<file path="src/rtl/sw_cond_pkg.sv">
// Shared constants and event-FSM state type for the switch input conditioner.
package sw_cond_pkg;

  localparam int N_CH_DEF       = 16;
  localparam int STABLE_CYC_DEF = 1000000;
  localparam int STABLE_CYC_SIM = 8;

  typedef enum logic {
    EVT_IDLE  = 1'b0,
    EVT_VALID = 1'b1
  } evt_state_e;

endpackage

</file>
<file path="src/rtl/sw_debounce_ch.sv">
// One switch channel: 2-flop synchroniser, stability counter, debounced level, rise/fall strobes.
// Level follows the pin STABLE_CYC+2 edges after first sampling; no backpressure.
module sw_debounce_ch
  import sw_cond_pkg::*;
#(
  parameter int STABLE_CYC = STABLE_CYC_DEF
) (
  input  logic clk_i,
  input  logic rstn_i,
  input  logic sw_i,
  output logic sw_o,
  output logic rise_o,
  output logic fall_o
);

  localparam int CNT_W = $clog2(STABLE_CYC);

  logic             sync1;
  logic             sync2;
  logic [CNT_W-1:0] cnt;

  always_ff @(posedge clk_i or negedge rstn_i) begin
    if (!rstn_i) begin
      sync1  <= 1'b0;
      sync2  <= 1'b0;
      cnt    <= '0;
      sw_o   <= 1'b0;
      rise_o <= 1'b0;
      fall_o <= 1'b0;
    end else begin
      sync1  <= sw_i;
      sync2  <= sync1;
      rise_o <= 1'b0;
      fall_o <= 1'b0;
      // Any cycle agreeing with the current level restarts the stability run.
      if (sync2 == sw_o) begin
        cnt <= '0;
      end else if (cnt != CNT_W'(STABLE_CYC - 1)) begin
        cnt <= cnt + 1'b1;
      end else begin
        cnt    <= '0;
        sw_o   <= sync2;
        rise_o <= sync2;
        fall_o <= ~sync2;
      end
    end
  end

endmodule

</file>
<file path="src/rtl/sw_input_conditioner.sv">
// Switch front end: per-channel debounce plus a coalescing valid/ready change-event stream.
// Events appear 1 cycle after a level change; stalls coalesce into one pending snapshot and set sticky ovr_o.
module sw_input_conditioner
  import sw_cond_pkg::*;
#(
  parameter int N_CH       = N_CH_DEF,
  parameter int STABLE_CYC = STABLE_CYC_DEF
) (
  input  logic            clk_i,
  input  logic            rstn_i,
  input  logic [N_CH-1:0] sw_i,
  output logic [N_CH-1:0] sw_o,
  output logic [N_CH-1:0] rise_o,
  output logic [N_CH-1:0] fall_o,
  output logic            evt_valid_o,
  input  logic            evt_ready_i,
  output logic [N_CH-1:0] evt_data_o,
  output logic            ovr_o,
  input  logic            ovr_clr_i
);

  if (STABLE_CYC < 2) begin : g_bad_stable_cyc
    $error("sw_input_conditioner: STABLE_CYC must be >= 2");
  end

  for (genvar i = 0; i < N_CH; i++) begin : g_ch
    sw_debounce_ch #(
      .STABLE_CYC(STABLE_CYC)
    ) u_ch (
      .clk_i  (clk_i),
      .rstn_i (rstn_i),
      .sw_i   (sw_i[i]),
      .sw_o   (sw_o[i]),
      .rise_o (rise_o[i]),
      .fall_o (fall_o[i])
    );
  end

  logic       chg;
  logic       pending;
  evt_state_e state;

  assign chg = |(rise_o | fall_o);

  always_ff @(posedge clk_i or negedge rstn_i) begin
    if (!rstn_i) begin
      state       <= EVT_IDLE;
      evt_valid_o <= 1'b0;
      evt_data_o  <= '0;
      pending     <= 1'b0;
      ovr_o       <= 1'b0;
    end else begin
      // A new overrun later in this block overrides a same-cycle clear.
      if (ovr_clr_i) ovr_o <= 1'b0;
      case (state)
        EVT_IDLE: begin
          if (chg) begin
            state       <= EVT_VALID;
            evt_valid_o <= 1'b1;
            evt_data_o  <= sw_o;
          end
        end
        EVT_VALID: begin
          if (!evt_ready_i) begin
            if (chg) begin
              pending <= 1'b1;
              ovr_o   <= 1'b1;
            end
          end else if (pending || chg) begin
            evt_data_o <= sw_o;
            pending    <= 1'b0;
          end else begin
            state       <= EVT_IDLE;
            evt_valid_o <= 1'b0;
          end
        end
        default: begin
          state       <= EVT_IDLE;
          evt_valid_o <= 1'b0;
        end
      endcase
    end
  end

endmodule
</file>
<file path="config.mk">
export PLATFORM = ihp-sg13g2
export DESIGN_NAME = sw_input_conditioner
export DESIGN_NICKNAME = d
export VERILOG_FILES = /design/src/rtl/sw_cond_pkg.sv /design/src/rtl/sw_debounce_ch.sv /design/src/rtl/sw_input_conditioner.sv
export SDC_FILE = /design/constraint.sdc
export NUM_CORES = 1
export LEC_CHECK = 0
export BUFFER_PORTS_ARGS = -buffer_cell sg13g2_buf_1
export CAP_MARGIN = 0
export CORE_UTILIZATION = 43
export CTS_CLUSTER_DIAMETER = 40
export DETAILED_ROUTE_END_ITERATION = 16
export PLACE_DENSITY = 0.65
export SYNTH_ARGS = -nofsm -noshare
export SYNTH_HDL_FRONTEND = slang
export SYNTH_SLANG_ARGS = --single-unit
</file>
<file path="constraint.sdc">
create_clock -name clk_i -period 3.3 [get_ports clk_i]
set_input_delay 0.165 -clock clk_i [delete_from_list [all_inputs] [get_ports clk_i]]
set_output_delay 0.165 -clock clk_i [all_outputs]
set_load 0.03 [all_outputs]
</file>
<file path="ihp-sg13g2_excerpts/config.mk">
# Excerpt of ihp-sg13g2/config.mk
# The design's config.mk overrides what is set with ?=.
export DONT_USE_CELLS += \
sg13g2_lgcp_1 \
sg13g2_sighold \
sg13g2_slgcp_1 \
sg13g2_dfrbp_2
export CORE_MARGIN ?= 17.5
export PLACE_DENSITY ?= 0.65
export MIN_ROUTING_LAYER    ?= Metal2
export MAX_ROUTING_LAYER    ?= Metal5
</file>
<file path="ihp-sg13g2_excerpts/tech.lef">
# Excerpt of ihp-sg13g2/lef/sg13g2_tech.lef
LAYER Metal2
  TYPE ROUTING ;
  DIRECTION VERTICAL ;
  PITCH 0.48 ;
  WIDTH 0.20 ;
END Metal2
LAYER Metal3
  TYPE ROUTING ;
  DIRECTION HORIZONTAL ;
  PITCH 0.42 ;
  WIDTH 0.20 ;
END Metal3
LAYER Metal4
  TYPE ROUTING ;
  DIRECTION VERTICAL ;
  PITCH 0.48 ;
  WIDTH 0.20 ;
END Metal4
LAYER Metal5
  TYPE ROUTING ;
  DIRECTION HORIZONTAL ;
  PITCH 0.42 ;
  WIDTH 0.20 ;
END Metal5
# Excerpt of ihp-sg13g2/lef/sg13g2_stdcell.lef
SITE CoreSite
  CLASS CORE ;
  SIZE 0.48 BY 3.78 ;
END CoreSite
</file>
<file path="ihp-sg13g2_excerpts/setRC.tcl">
# Excerpt of ihp-sg13g2/setRC.tcl
# kohm/um and pF/um, for estimates until the routed wires are extracted.
set_layer_rc -layer Metal2 -resistance 2.53519E-03 -capacitance 1.69121E-04
set_layer_rc -layer Metal3 -resistance 1.54329E-03 -capacitance 1.82832E-04
set_layer_rc -layer Metal4 -resistance 6.31424E-04 -capacitance 1.66454E-04
set_layer_rc -layer Metal5 -resistance 6.84051E-04 -capacitance 8.57431E-05
set_wire_rc -signal -resistance 2.07259E-03 -capacitance 1.73072E-04
set_wire_rc -clock -resistance 2.48603E-03 -capacitance 1.44812E-04
</file>
<file path="ihp-sg13g2_excerpts/cells.lib">
/* Excerpt of the cell library that the flow read, with its values unchanged. Cells: for some kinds
   of gate, the type with the most instances after synthesis of run 1. It also covers part of the
   worst setup path after layout of run 1. Some of that path's arcs have their delay table, with
   only the index points near the path's slews and loads. Of an arc's conditions, only those that
   set its delay on the path are kept. Other cells, attributes and tables are omitted. */
/* ihp-sg13g2/lib/sg13g2_stdcell_typ_1p20V_25C.lib */
library (sg13g2_stdcell_typ_1p20V_25C) {
  delay_model : table_lookup;
  capacitive_load_unit (1,pf);
  leakage_power_unit : "1pW";
  time_unit : "1ns";
  voltage_unit : "1V";
  input_threshold_pct_fall : 50;
  input_threshold_pct_rise : 50;
  nom_temperature : 25;
  nom_voltage : 1.2;
  output_threshold_pct_fall : 50;
  output_threshold_pct_rise : 50;
  slew_lower_threshold_pct_fall : 20;
  slew_lower_threshold_pct_rise : 20;
  slew_upper_threshold_pct_fall : 80;
  slew_upper_threshold_pct_rise : 80;
  operating_conditions (sg13g2_stdcell_typ_1p20V_25C) {
    process : 1;
    temperature : 25;
    voltage : 1.2;
  }
  lu_table_template (TIMING_DELAY_7x7ds1) {
    variable_1 : input_net_transition;
    variable_2 : total_output_net_capacitance;
  }
  cell (sg13g2_buf_1) {
    area : 7.2576;
    cell_leakage_power : 110.317;
    pin (X) {
      direction : "output";
      function : "A";
      max_capacitance : 0.3;
      timing () {
        related_pin : "A";
        timing_sense : positive_unate;
        timing_type : combinational;
        cell_fall (TIMING_DELAY_7x7ds1) {
          index_1 ("0.0186, 0.0966");
          index_2 ("0.0648, 0.108, 0.18");
          values ( \
            "0.200168, 0.296146, 0.455843", \
            "0.234525, 0.330515, 0.491617" \
          );
        }
      }
    }
    pin (A) {
      direction : "input";
      capacitance : 0.00226339;
    }
  }
  cell (sg13g2_dfrbpq_1) {
    area : 48.9888;
    cell_leakage_power : 510.516;
    pin (Q) {
      direction : "output";
      function : "IQ";
      max_capacitance : 0.3;
      timing () {
        related_pin : "CLK";
        timing_sense : non_unate;
        timing_type : rising_edge;
        cell_fall (TIMING_DELAY_7x7ds1) {
          index_1 ("0.0186, 0.0966");
          index_2 ("0.001, 0.0234, 0.039");
          values ( \
            "0.154285, 0.209118, 0.243731", \
            "0.191894, 0.246853, 0.281603" \
          );
        }
      }
    }
    pin (CLK) {
      direction : "input";
      capacitance : 0.00276968;
    }
    pin (D) {
      direction : "input";
      capacitance : 0.00141962;
    }
    pin (RESET_B) {
      direction : "input";
      capacitance : 0.00508666;
    }
    ff (IQ,IQN) {
      clear : "RESET_B'";
      clocked_on : "CLK";
      next_state : "D";
    }
  }
  cell (sg13g2_inv_1) {
    area : 5.4432;
    cell_leakage_power : 63.0032;
    pin (Y) {
      direction : "output";
      function : "!(A)";
      max_capacitance : 0.3;
    }
    pin (A) {
      direction : "input";
      capacitance : 0.00286745;
    }
  }
  cell (sg13g2_mux2_1) {
    area : 18.144;
    pin (X) {
      direction : "output";
      function : "(!S*A0)+(S*A1)";
      max_capacitance : 0.3;
      timing () {
        related_pin : "S";
        timing_sense : negative_unate;
        timing_type : combinational;
        when : "(A0 * !A1)";
        cell_rise (TIMING_DELAY_7x7ds1) {
          index_1 ("0.174, 0.3294");
          index_2 ("0.001, 0.0234, 0.039");
          values ( \
            "0.169573, 0.238893, 0.282511", \
            "0.198968, 0.268352, 0.312032" \
          );
        }
      }
    }
    pin (A0) {
      direction : "input";
      capacitance : 0.00278055;
    }
    pin (A1) {
      direction : "input";
      capacitance : 0.00288461;
    }
    pin (S) {
      direction : "input";
      capacitance : 0.00505031;
    }
  }
  cell (sg13g2_nand4_1) {
    area : 10.8864;
    pin (Y) {
      direction : "output";
      function : "!(A*B*C*D)";
      max_capacitance : 0.3;
      timing () {
        related_pin : "C";
        timing_sense : negative_unate;
        timing_type : combinational;
        cell_fall (TIMING_DELAY_7x7ds1) {
          index_1 ("0.3294, 0.6408, 1.263");
          index_2 ("0.001, 0.0234");
          values ( \
            "0.149237, 0.359991", \
            "0.184844, 0.43981", \
            "0.231357, 0.56474" \
          );
        }
      }
    }
    pin (A) {
      direction : "input";
      capacitance : 0.00287103;
    }
    pin (B) {
      direction : "input";
      capacitance : 0.00301034;
    }
    pin (C) {
      direction : "input";
      capacitance : 0.00302907;
    }
    pin (D) {
      direction : "input";
      capacitance : 0.00299934;
    }
  }
  cell (sg13g2_nor2_1) {
    area : 7.2576;
    cell_leakage_power : 82.9235;
    pin (Y) {
      direction : "output";
      function : "!(A+B)";
      max_capacitance : 0.3;
    }
    pin (A) {
      direction : "input";
      capacitance : 0.00304068;
    }
    pin (B) {
      direction : "input";
      capacitance : 0.00291906;
    }
  }
  cell (sg13g2_nor4_1) {
    area : 10.8864;
    pin (Y) {
      direction : "output";
      function : "!(A+B+C+D)";
      max_capacitance : 0.3;
      timing () {
        related_pin : "A";
        timing_sense : negative_unate;
        timing_type : combinational;
        cell_rise (TIMING_DELAY_7x7ds1) {
          index_1 ("0.0186, 0.0966");
          index_2 ("0.001, 0.0234, 0.039");
          values ( \
            "0.11587, 0.382602, 0.56597", \
            "0.141161, 0.408673, 0.592505" \
          );
        }
      }
    }
    pin (A) {
      direction : "input";
      capacitance : 0.00298675;
    }
    pin (B) {
      direction : "input";
      capacitance : 0.003003;
    }
    pin (C) {
      direction : "input";
      capacitance : 0.00297233;
    }
    pin (D) {
      direction : "input";
      capacitance : 0.00283259;
    }
  }
  cell (sg13g2_xnor2_1) {
    area : 14.5152;
    cell_leakage_power : 194.767;
    pin (Y) {
      direction : "output";
      function : "!(A^B)";
      max_capacitance : 0.3;
    }
    pin (A) {
      direction : "input";
      capacitance : 0.00562179;
    }
    pin (B) {
      direction : "input";
      capacitance : 0.00508831;
    }
  }
}
</file>
* Word level (Yosys, flattened, before mapping) *
Cells that the tools add are included.

word-level totals
  flip-flop bits (word level) = 420
  input port bits = 20
  output and inout port bits = 66
  word-level logic and storage cells = 340

operators by class
  add/subtract/negate cells = 16
  equality and inequality tests = 37
  multiplexer cells = 114
  bitwise gates (word level) = 50
  reductions and logical operators = 22

operator list
  operator                                       number
  two-way mux 20 bit                             32
  adder 20 x 1 -> 20 bit, second input constant  16
  != test 20 bit, second input constant          16
  two-way mux 1 bit                              76
  inverter 1 bit                                 49
  two-way mux 16 bit                             3
  case mux 16 bit (2 select lines)               1
  AND reduction 2 bit                            16
  equality test 1 bit                            16
  OR 16 bit                                      1
  OR reduction 16 bit                            1
  AND reduction 3 bit                            3
  != test 2 bit, second input constant           3
  != test 2 x 1 -> 1 bit, second input constant  2
  case mux 1 bit (2 select lines)                2
  nonzero test 2 bit                             1
  logical OR 1 bit                               1

* Depth between registers and ports, before layout *
Gate-level depths: netlist of run 1.

  depth in word-level cells = 6
  depth in mapped cells = 10
  gate-level depth less buffers = 5

* By module *
From an unflattened synthesis of run 1, not the netlist that was laid out.

unflattened totals
  cells, all modules = 2002
  area total of the unflattened synthesis = 36927.8 um2

by module, submodules not included
  module                             instances  cells an instance  area an instance (um2)  seq. area each (um2)
  sw_debounce_ch (g_ch[0].u_ch ...)  15         116                2151.9                  1224.7
  sw_input_conditioner               1          144                2441.5                  979.8
  sw_debounce_ch (g_ch[9].u_ch)      1          118                2208.1                  1224.7

* Worst setup path before layout of run 1 *
No wires, ideal clock.

  path kind = reg2reg
  start point = register g_ch[15].u_ch.cnt[0]
  end point = register g_ch[15].u_ch.cnt[19]
  library setup time = 0.120 ns
  data arrival time = 1.047 ns
  required time = 3.180 ns
  setup slack = 2.133 ns
  stages on the path, launching flop included = 8
  path buffers = 2
  clock period less this slack = 1.167 ns
  cell sequence = dfrbpq_1 > buf_16 > nand4_1 > buf_4 > nor4_2 > nand4_1 > xor2_1 > nor2_2

between the ends
  longest elaborated chain between the ends = 3
  elaborated cells between the ends (all ways) = 4
  those cells by class = 1 x add/sub; 1 x eq/ne; 2 x mux

ends and longest elaborated chain
  what                                                             line                                        text
  from (decl)                                                      sw_debounce_ch.sv:20                        logic [CNT_W-1:0] cnt;
  from (signal assigned)                                           sw_debounce_ch.sv:39                        cnt <= cnt + 1'b1;
  adder 20 x 1 -> 20 bit / != test 20 bit (equally long branches)  sw_debounce_ch.sv:39, sw_debounce_ch.sv:38
  two-way mux 20 bit *                                             sw_debounce_ch.sv:38                        end else if (cnt != CNT_W'(STABLE_CYC - 1)) begin
  two-way mux 20 bit *                                             sw_debounce_ch.sv:36                        if (sync2 == sw_o) begin

Mark *: on every way between the ends. The rest lies on a longest branch, timed or not.
A chain may end at the register's enable or synchronous reset.

* Worst setup path after layout of run 1 *
  start point = register g_ch[4].u_ch.fall_o
  end point = register evt_data_o[4]

between the ends
  longest elaborated chain between the ends = 5
  elaborated cells between the ends (all ways) = 6
  those cells by class = 2 x eq/ne; 1 x bitwise; 3 x reduce/logical

ends and longest elaborated chain
  what                                     line                        text
  from (decl)                              sw_debounce_ch.sv:13        output logic fall_o
  from (signal assigned)                   sw_debounce_ch.sv:44        fall_o <= ~sync2;
  OR 16 bit *                              sw_input_conditioner.sv:43  assign chg = |(rise_o | fall_o);
  OR reduction 16 bit *                    sw_input_conditioner.sv:43
  logical OR 1 bit                         sw_input_conditioner.sv:69  end else if (pending || chg) begin
  != test 2 x 1 -> 1 bit (no source line)  --
  AND reduction 3 bit (no source line) *   --
  to (signal assigned)                     sw_input_conditioner.sv:60  evt_data_o <= sw_o;
  to (signal assigned)                     sw_input_conditioner.sv:70  evt_data_o <= sw_o;
  to (decl)                                sw_input_conditioner.sv:17  output logic [N_CH-1:0] evt_data_o,

Marks and branches as above.

* Cells and area after synthesis of run 1, for the excerpt's cell types *
cells by type
  library cell      number  area (um2)
  dfrbpq_1          420     20575.3
  nor2_1            369     2678.1
  xnor2_1           191     2772.4
  buf_1             180     1306.4
  inv_1             116     631.4
  nand4_1           85      925.3
  nor4_1            58      631.4
  mux2_1            17      308.4
  other types (24)  657     7088.8
  all cells         2093    36917.5

* Slew, load and delay along the final worst setup path of run 1 *
With extracted wires. A load is pins plus wire; the timer also models wire resistance, so a delay can differ from the table's value at that load.

launch
  path kind = reg2reg
  launch clock arrival = 0.3202 ns

arcs
  library cell  pins      transitions   input wire delay (ns)  input slew (ns)  fanout  load capacitance (pF)  arc delay (ns)
  dfrbpq_1      CLK to Q  rise to fall  0.0000                 0.0225           2       0.0070                 0.1708
  nor4_1        A to Y    fall to rise  0.0000                 0.0306           1       0.0258                 0.4141
  nand4_1       C to Y    rise to fall  0.0012                 0.4703           2       0.0075                 0.2327
  nor2_1        A to Y    fall to rise  0.0001                 0.1569           2       0.0232                 0.2235
  a21oi_1       A1 to Y   rise to fall  0.0007                 0.2119           2       0.0069                 0.1283
  buf_1         A to X    fall to fall  0.0000                 0.0916           8       0.0810                 0.2668
  mux2_1        S to X    fall to rise  0.0029                 0.2536           1       0.0021                 0.1881

end of the path
  data arrival time = 1.9494 ns
  required time = 3.4960 ns
  setup slack = 1.5466 ns

==> results.toml, run 1 <==
[outcome]
status = "finished with violations"
violations = "max-fanout violations"

[global_routing]
grt_max_degree = 17
grt_pass1_wl_mm = 85.6
grt_use_total_pct = 6.46
overflow = 0
first_global_vias = 13600
antenna_found_initial = 0

[synth]
synth_comb_area_leader = "simple AND/OR/NAND/NOR gates"
synth_top_area_cell = "dfrbpq_1"
synthCells = 2093
yosysUniqueCellTypes = 32
synthFlopType = "dfrbpq_1"
synth.most_common_cell = "dfrbpq_1"
yosysSeqAreaShare_pct = 55.7
synth_warnings = 1
synth-xor-area-share_pct = 12.4
yosys-top-cells-count = "420 x dfrbpq_1, 369 x nor2_1, 191 x xnor2_1, 180 x buf_1, 124 x xor2_1"
netlist_area_um2 = 36900
synth_area_per_cell_um2 = 17.6
synth-seq-cells = 420
synthSimpleGateAreaFrac_pct = 21.3
synthMuxAreaShare_pct = 0.836
yosysTopAreaCellShare_pct = 55.7
synth-compound-area-share_pct = 0.717
synth_nets = 2113
synth_area_leaders = "dfrbpq_1 56%, xnor2_1 7.5%, nor2_1 7.3%"

[setup_path]
reg2reg_to = "evt_data_o[4]"
r2r-start = "g_ch[4].u_ch.fall_o"
critPathMaxStageDelay_ns = 0.41
crit_chain = "nor4_1, nand4_1, nor2_1, a21oi_1, buf_1, mux2_1"
startpoint_type = "flip-flop"
cp_num_buf_inv = 1
worst_ep_required_time_ns = 3.50
crit_path_top_delay_cell = "nor4_1"
rr_worst_depth = 6
cp-end-kind = "flip-flop"
reg2reg_slack_ns = 1.55
worstPathArrival_ns = 1.95
crit_family = "simple AND/OR/NAND/NOR gates"
crit_fanout = 8
critical_path_class = "reg2reg"

[placement]
io_buffers = 85
gp_congestion = 0.466
hpwl_mm = 39.0

[finish]
final_nets = 2106
fin_util_pct = 48.2
n_antenna_cell = 0
drive_gt1_share_pct = 7.53
area_growth_pct = 11.2
num-fill-cells = 4662

[sta]
hold_viol = 0
tns_ns = 0
timing.fmax_mhz = 570
maxSlewViolCount = 0
final.setup_skew_ns = 0.0171
setup_viol = 0
rsz0062_at_grt = "no"
drv_fanout = 1
period_needed_ns = 1.75
tightest_slew_ns = 0.557
relSlewSlack_pct = 77.8
period_share_pct = 53.1

[clock_tree]
cts_sinks = 420
insertion_delay_ns = 0.32
cts_tree = "done"
cts_root_buf = "buf_16"
clock_path_buffers = 3
cts_resized = 0
cts_setup_buffers = 0
cts.clk_slew.worst_paths_ns = 0.02
cts_buffers = 96
h-tree-depth = 4

[flow_run]
cap_violations = 0

[floorplan]
die_area_um2 = 108000
taps = 0
core_um2 = 85100
io-pin-count = 86
start_util_pct = 43.4
placementRows = 77
dieHeight_um = 328
die_w_um = 328

[worst_hold_path]
whs_endpoint = "ovr_o"
hold_path_depth = 4
hold_start = "ovr_clr_i"
min_path_type = "in2reg"

[drt]
first_pass_iters = 4
wl_per_cell_um = 24.7
ant_nets = 0
vias = 13000
drc = 0
via_per_inst = 6.06
drt-metal2-wl_mm = 29.5
metal4_length_um = 804
drt_iter0_markers = 552
wirelength_mm = 52.7
wl_metal3_mm = 22.4

[pwr]
peakVddDrop_mv = 6.82
p_per_area_nw_per_um2 = 340
cellLeakagePower_nw = 3030
## power by group
| group | switching [mW] | internal [mW] |
|---|---|---|
| sequential | 0.0410 | 6.95 |
| combinational | 0.128 | 0.0614 |
| clock | 1.90 | 4.88 |
## cell type report
class / count / area (um^2) / share of cell area (%)
clock buffers: 117 / 5000 / 12.2
clock inverters: 32 / 241 / 0.588
repair buffers: 198 / 1600 / 3.89
multi-input cells: 1254 / 13000 / 31.7
flip-flops and latches: 420 / 20600 / 50.1
inverters: 116 / 631 / 1.54
## what timing repair did
action | 4_1_cts | 5_1_grt
hold buffers | 16 | 1
hold endpoints to repair | 16 | 1
endpoints found under the setup margin | 0 | 0
## state kept, by name, indices dropped and copies added (netlist names), 16 cells and up
signal / flops
g_ch.u_ch.sw_o: 16
g_ch.u_ch.sync2: 16
g_ch.u_ch.fall_o: 16
g_ch.u_ch.cnt: 320
evt_data_o: 16
g_ch.u_ch.sync1: 16
g_ch.u_ch.rise_o: 16
## through the flow
step	cell area [um^2]	setup slack, ns	power [mW]	cells	hold slack, ns
global route	41000	1.28	14.3	2137	0.0264
detailed placement	35500	1.48	7.23	1971	0.184
global placement	35500	1.47	7.22	1971	0.185
floorplan	36900	2.13	7.14	2093	0.184
finish	41000	1.55	14.0	2137	0.103
CTS	41000	1.48	14.0	2136	0.0262
## routing by layer
layer	part of all wire (%)	global-route usage, %
Metal2	56	16.3
Metal3	42	10.0
Metal4	1.5	0.107
Metal5	0	0
## placed cells by master (no fill, tap or decap), types with 3 or more instances in the layout
cell	synthesis	layout
dfrbpq_1	420	420
nor2_1	369	369
xnor2_1	191	191
buf_1	180	178
xor2_1	124	124
inv_1	116	123
nand2_1	110	110
buf_16	1	103
nand4_1	85	85
nand3_1	82	82
nor3_1	73	73
nor4_1	58	58
and3_1	25	25
and4_1	19	19
inv_2	0	19
and2_1	18	18
o21ai_1	18	18
nand2b_1	17	17
mux2_1	17	17
dlygate4sd3_1	0	17
buf_8	6	14
nor3_2	8	8
nand3b_1	6	6
a21oi_1	6	6
or2_1	6	6
nor2b_1	6	6
inv_4	0	6
nor2_2	4	4
nor4_2	4	4
buf_2	85	3
## cells by family after synthesis
| logic type | count (synthesis) |
|---|---|
| compound gates | 28 |
| xor+xnor | 315 |
| buf+inv | 419 |
| flops | 420 |
| mux | 17 |
| simple gates | 894 |
## worst max-delay path by stage
| stage | slack [ns] | endpoint | from | depth (start not counted) |
|---|---|---|---|---|
| after floorplan | 2.13 | g_ch[15].u_ch.cnt[19] | g_ch[15].u_ch.cnt[0] | 7 |
| after global placement | 1.47 | evt_data_o[3] | g_ch[4].u_ch.fall_o | 6 |
| after detailed placement | 1.48 | evt_data_o[4] | g_ch[4].u_ch.fall_o | 6 |
| after CTS | 1.48 | evt_data_o[4] | g_ch[6].u_ch.rise_o | 6 |
| after global routing | 1.28 | evt_data_o[4] | g_ch[6].u_ch.rise_o | 6 |
| final | 1.55 | evt_data_o[4] | g_ch[4].u_ch.fall_o | 6 |
## worst min-delay path: cells and delay by family
family | cells | cell delay, ns
compound gates | 1 | 0.08
buf+inv | 3 | 0.14
No activity file was read; power rests on OpenSTA's default activity.
==> run 2, diff against run 1 <==
- clock period: 3.3 -> 1.7 ns (I/O delays scaled with it)
==> run 2 against run 1 <==
  * The run still ends with max-fanout violations unresolved
  * Sequential share of layout area is 1.3 points lower
  * Clock power grew 120%
  * Global-route usage grew 0.22 points
  * Register-to-register slack worse by 1.3 ns
  * Clock-buffer cell count is 11 higher
  * Wire length is 2.8% higher
  * Critical path depth unchanged
  * First-iteration DRC count fell by 7.6%
  * Sequential power increased by 94%
  * Die area did not move
  * Highest routed layer unchanged
==> results.toml, run 2 (synthesized netlist as in run 1, its figures left out) <==
[outcome]
status = "finished with violations"
violations = "max-fanout violations"

[sta]
maxSlewViolCount = 0
tightest_slew_ns = 0.422
final.setup_skew_ns = 0.0267
period_needed_ns = 1.48
timing.fmax_mhz = 675
relSlewSlack_pct = 83.2
rsz0062_at_grt = "no"
hold_viol = 0
period_share_pct = 87.2
fin_ws_ns = 0.218
drv_fanout = 1
setup_viol = 0

[floorplan]
dieHeight_um = 328
start_util_pct = 43.4
die_w_um = 328
taps = 0
die_area_um2 = 108000
io-pin-count = 86
core_um2 = 85100
placementRows = 77

[finish]
drive_gt1_share_pct = 9.58
largest_register = "g_ch.u_ch.cnt"
final_nets = 2138
num-fill-cells = 4576
n_antenna_cell = 0
ff_latch_area_um2 = 20600
multi_input_area_um2 = 13100
fin_util_pct = 49.5
area_growth_pct = 14.1
final_common_cell = "dfrbpq_1"
final_cell_mix = "420 x dfrbpq_1, 369 x nor2_1, 191 x xnor2_1"
largest_register_ffs = 320

[global_routing]
use_metal2_pct = 17.2
grt_max_degree = 17
busiest_layer = "Metal2"
gr-usage-metal3_pct = 10.2
grt.metal4_usage_pct = 0
antenna_found_initial = 0
grt_use_total_pct = 6.69
overflow = 0
grt_pass1_wl_mm = 88.1
first_global_vias = 13800

[pwr]
power_frac_seq_pct = 47.6
p_clk_share_pct = 51.0
swShare_pct = 15.1
peakVddDrop_mv = 14.5
p_int_mw = 24.2
p_per_area_nw_per_um2 = 677
switchingPower_mw = 4.31
cellLeakagePower_nw = 3000
comb_power_share_pct = 1.4

[drt]
drc = 0
wl_metal3_mm = 22.8
wirelength_mm = 54.1
metal4_length_um = 502
ant_nets = 0
vias = 13000
drt_iter0_markers = 510
first_pass_iters = 5
wl_per_cell_um = 24.7
via_per_inst = 5.93
drt-metal2-wl_mm = 30.8

[worst_hold_path]
hold_start = "g_ch[1].u_ch.sync1"
min_path_type = "reg2reg"
hold_path_depth = 0
whs_endpoint = "g_ch[1].u_ch.sync2"

[setup_path]
worst_ep_required_time_ns = 1.91
cp-end-kind = "flip-flop"
startpoint_type = "flip-flop"
crit_fanout = 8
r2r-start = "g_ch[3].u_ch.rise_o"
critical_path_class = "reg2reg"
worstPathArrival_ns = 1.69
rr_worst_depth = 6
reg2reg_slack_ns = 0.22
reg2reg_to = "evt_data_o[8]"

[clock_tree]
cts.clk_slew.worst_paths_ns = 0.02
cts_tree = "done"
cts_sinks = 420
insertion_delay_ns = 0.34
cts_root_buf = "buf_16"
clock_path_buffers = 3
cts_buffers = 101
h-tree-depth = 4
cts_setup_buffers = 0

[placement]
gp_congestion = 0.466
io_buffers = 85
dp_slack_ns = -0.0829
hpwl_mm = 39.7

[flow_run]
cap_violations = 0
## run 2: routing by layer
layer	part of all wire [%]	vias to the layer above
Metal1	-	7081
Metal2	57	5823
Metal3	42	103
Metal4	0.93	0
Metal5	0	-
## run 2: critical path, stage by stage, from the launching register on
cell	delay, ns
dfrbpq_1	0.21
nor4_2	0.31
nand4_1	0.20
nor2_1	0.13
a21oi_1	0.16
buf_2	0.19
mux2_1	0.17
## run 2: power groups by stage
| stage | clock network [mW] | registers (mW) | logic, mW |
|---|---|---|---|
| 3_5_place_dp | 0 | 13.7 | 0.372 |
| 6_report | 14.6 | 13.6 | 0.393 |
| 2_1_floorplan | 0 | 13.6 | 0.219 |
| 4_1_cts | 14.7 | 13.6 | 0.403 |
| 5_1_grt | 15.1 | 13.6 | 0.442 |
| 3_3_place_gp | 0 | 13.7 | 0.365 |
## run 2: cell type report
| class | instances | area share [%] |
|---|---|---|
| Clock buffer | 128 | 13.2 |
| Clock inverter | 49 | 0.875 |
| Inverter | 116 | 1.50 |
| Multi-Input combinational cell | 1254 | 31.0 |
| Sequential cell | 420 | 48.9 |
| Timing Repair Buffer | 225 | 4.57 |
## run 2: worst max-delay path by stage
stage	from	to	slack [ns]	depth (start not counted)
5_1_grt	g_ch[1].u_ch.fall_o	evt_data_o[13]	0.04	6
3_3_place_gp	g_ch[3].u_ch.rise_o	evt_data_o[5]	-0.09	6
6_report	g_ch[3].u_ch.rise_o	evt_data_o[8]	0.22	6
4_1_cts	g_ch[3].u_ch.fall_o	evt_data_o[3]	0.00005	6
2_1_floorplan	g_ch[15].u_ch.cnt[0]	g_ch[15].u_ch.cnt[19]	0.53	7
3_5_place_dp	g_ch[3].u_ch.rise_o	evt_data_o[3]	-0.08	6
## run 2: repair_timing
item,in CTS,in global routing
resized for setup,2,4
hold buffers,18,0
hold endpoints to repair,18,0
endpoints found under the setup margin,16,16
pin swaps,0,3
## run 2: per-stage QoR
stage / cell area, um^2 / power, mW / setup TNS, ns / std cells / hold WS (ns)
detailed placement: 35800 / 14.1 / -0.970 / 1997 / 0.169
global placement: 35800 / 14.0 / -1.22 / 1997 / 0.170
finish: 42100 / 28.5 / 0 / 2192 / 0.191
floorplan: 36900 / 13.9 / 0 / 2093 / 0.117
global route: 42100 / 29.1 / 0 / 2192 / 0.0683
CTS: 42100 / 28.7 / 0 / 2192 / 0.157
==> run 3, diff against run 2 <==
- ABC_CLOCK_PERIOD_IN_PS: not set -> 1700
- REMOVE_ABC_BUFFERS: not set -> 1
==> run 3 against run 2 <==
  * Critical endpoint is now g_ch[6].u_ch.cnt[16]
  * Setup slack worse by 0.0043 ns
  * Largest power group unchanged
  * Sequential cell count stayed put
  * Via count increased by 1.1%
  * The flow still finishes with violations (max-fanout violations)
  * Combinational power shrank 3%
==> results.toml, run 3 (synthesized netlist as in run 1, its figures left out) <==
[clock_tree]
cts_sinks = 420
h-tree-depth = 4
cts_root_buf = "buf_16"
cts.clk_slew.worst_paths_ns = 0.02
cts_buffers = 105
cts_setup_buffers = 0
insertion_delay_ns = 0.33
cts_resized = 0
clock_path_buffers = 3
cts_tree = "done"
cts_hold_buf = 18

[setup_path]
startpoint = "g_ch[6].u_ch.cnt[0]"
worst_ep_required_time_ns = 1.90
cp-end-kind = "flip-flop"
crit_family = "simple AND/OR/NAND/NOR gates"
rr_worst_depth = 5
reg2reg_to = "g_ch[6].u_ch.cnt[16]"
critical_path_class = "reg2reg"
crit_chain = "nand4_1, nor2_1, nand4_1, nand2b_1, nor2_1"
cp.depth = 5
startpoint_type = "flip-flop"
crit_path_top_delay_cell = "nand4_1"
crit_path_end = "g_ch[6].u_ch.cnt[16]"
crit_fanout = 7
reg2reg_slack_ns = 0.21
worstPathArrival_ns = 1.69
cp_num_buf_inv = 0
r2r-start = "g_ch[6].u_ch.cnt[0]"
critPathMaxStageDelay_ns = 0.32

[pwr]
p_per_area_nw_per_um2 = 684
p_total_mw = 28.7
peakVddDrop_mv = 12.2
cellLeakagePower_nw = 3000

[drt]
ant_nets = 0
wl_metal3_mm = 23.7
drt_iter0_markers = 564
drc = 0
vias = 13100
wirelength_mm = 53.9
drt-metal2-wl_mm = 29.7
first_pass_iters = 5
metal4_length_um = 461
via_per_inst = 6.00
wl_per_cell_um = 24.6
highest_layer = "Metal4"

[finish]
final_cell_mix = "420 x dfrbpq_1, 369 x nor2_1, 197 x buf_1"
fin_util_pct = 49.4
num-fill-cells = 4551
area_growth_pct = 13.9
drive_gt1_share_pct = 8.36
largest_register = "g_ch.u_ch.cnt"
n_antenna_cell = 0
final_common_cell = "dfrbpq_1"
largest_register_ffs = 320
final_nets = 2142

[sta]
hold_viol = 0
relSlewSlack_pct = 84.1
period_share_pct = 87.5
final.setup_skew_ns = 0.0111
tightest_slew_ns = 0.399
rsz0062_at_grt = "no"
timing.fmax_mhz = 673
tns_ns = 0
setup_viol = 0
period_needed_ns = 1.49
drv_fanout = 1
maxSlewViolCount = 0

[floorplan]
start_util_pct = 43.4
taps = 0
core_um2 = 85100
die_w_um = 328
dieHeight_um = 328
io-pin-count = 86
placementRows = 77
die_area_um2 = 108000

[global_routing]
grt_pass1_wl_mm = 87.4
grt_use_total_pct = 6.58
grt_max_degree = 17
antenna_found_initial = 0
overflow = 0
first_global_vias = 13900

[worst_hold_path]
hold_path_depth = 0
min_path_type = "reg2reg"

[placement]
hpwl_mm = 38.8
io_buffers = 85
gp_congestion = 0.481

[flow_run]
cap_violations = 0

[outcome]
violations = "max-fanout violations"
status = "finished with violations"
run 3: cell count changes in the layout (fill, tap and decap cells not counted):
cell	previous run	this run
buf_2	27	7
nor4_1	53	58
inv_1	137	134
buf_8	15	16
inv_4	14	8
buf_1	174	197
nor4_2	9	4
inv_2	14	16
buf_16	117	118
run 3: worst reg2reg max path: stages (launching register included):
cell and delay [ns]:
dfrbpq_1 0.22, nand4_1 0.33, nor2_1 0.20, nand4_1 0.29, nand2b_1 0.24, nor2_1 0.08
run 3: worst min path at each step:
stage | startpoint | end | slack [ns]
finish | g_ch[5].u_ch.sync1 | g_ch[5].u_ch.sync2 | 0.19
floorplan | sw_i[0] | g_ch[0].u_ch.sync1 | 0.12
CTS | sw_i[7] | g_ch[7].u_ch.sync1 | 0.15
global placement | sw_i[8] | g_ch[8].u_ch.sync1 | 0.17
global route | sw_i[7] | g_ch[7].u_ch.sync1 | 0.16
detailed placement | sw_i[8] | g_ch[8].u_ch.sync1 | 0.17
run 3: cell type report:
cell class                      instances  area (um^2)  share of cell area (%)
Multi-Input combinational cell       1254        13000                    30.9
Timing Repair Buffer                  225         1840                    4.38
Clock buffer                          133         5710                    13.6
Sequential cell                       420        20600                    48.9
Clock inverter                         42          301                   0.716
Inverter                              116          631                    1.50
run 3: metrics by stage:
| step | setup slack [ns] | cell area [um^2] | std cells | hold WS, ns |
|---|---|---|---|---|
| after floorplan | 0.315 | 34200 | 1790 | 0.117 |
| after global placement | 0.293 | 35700 | 1997 | 0.169 |
| after detailed placement | 0.223 | 35700 | 1997 | 0.169 |
| after CTS | 0.202 | 42100 | 2190 | 0.153 |
| after global routing | 0.0173 | 42100 | 2190 | 0.156 |
| final | 0.213 | 42100 | 2190 | 0.191 |
run 3: routing by layer:
metal	track usage, %	vias up
Metal1	-	7079
Metal2	16.2	5957
Metal3	10.7	111
Metal4	0.0118	0
Metal5	0	-
run 3: power by group:
group	total (mW)	internal, mW	switching [mW]
clock	14.8	10.8	3.98
sequential	13.6	13.5	0.0793
combinational	0.383	0.128	0.255
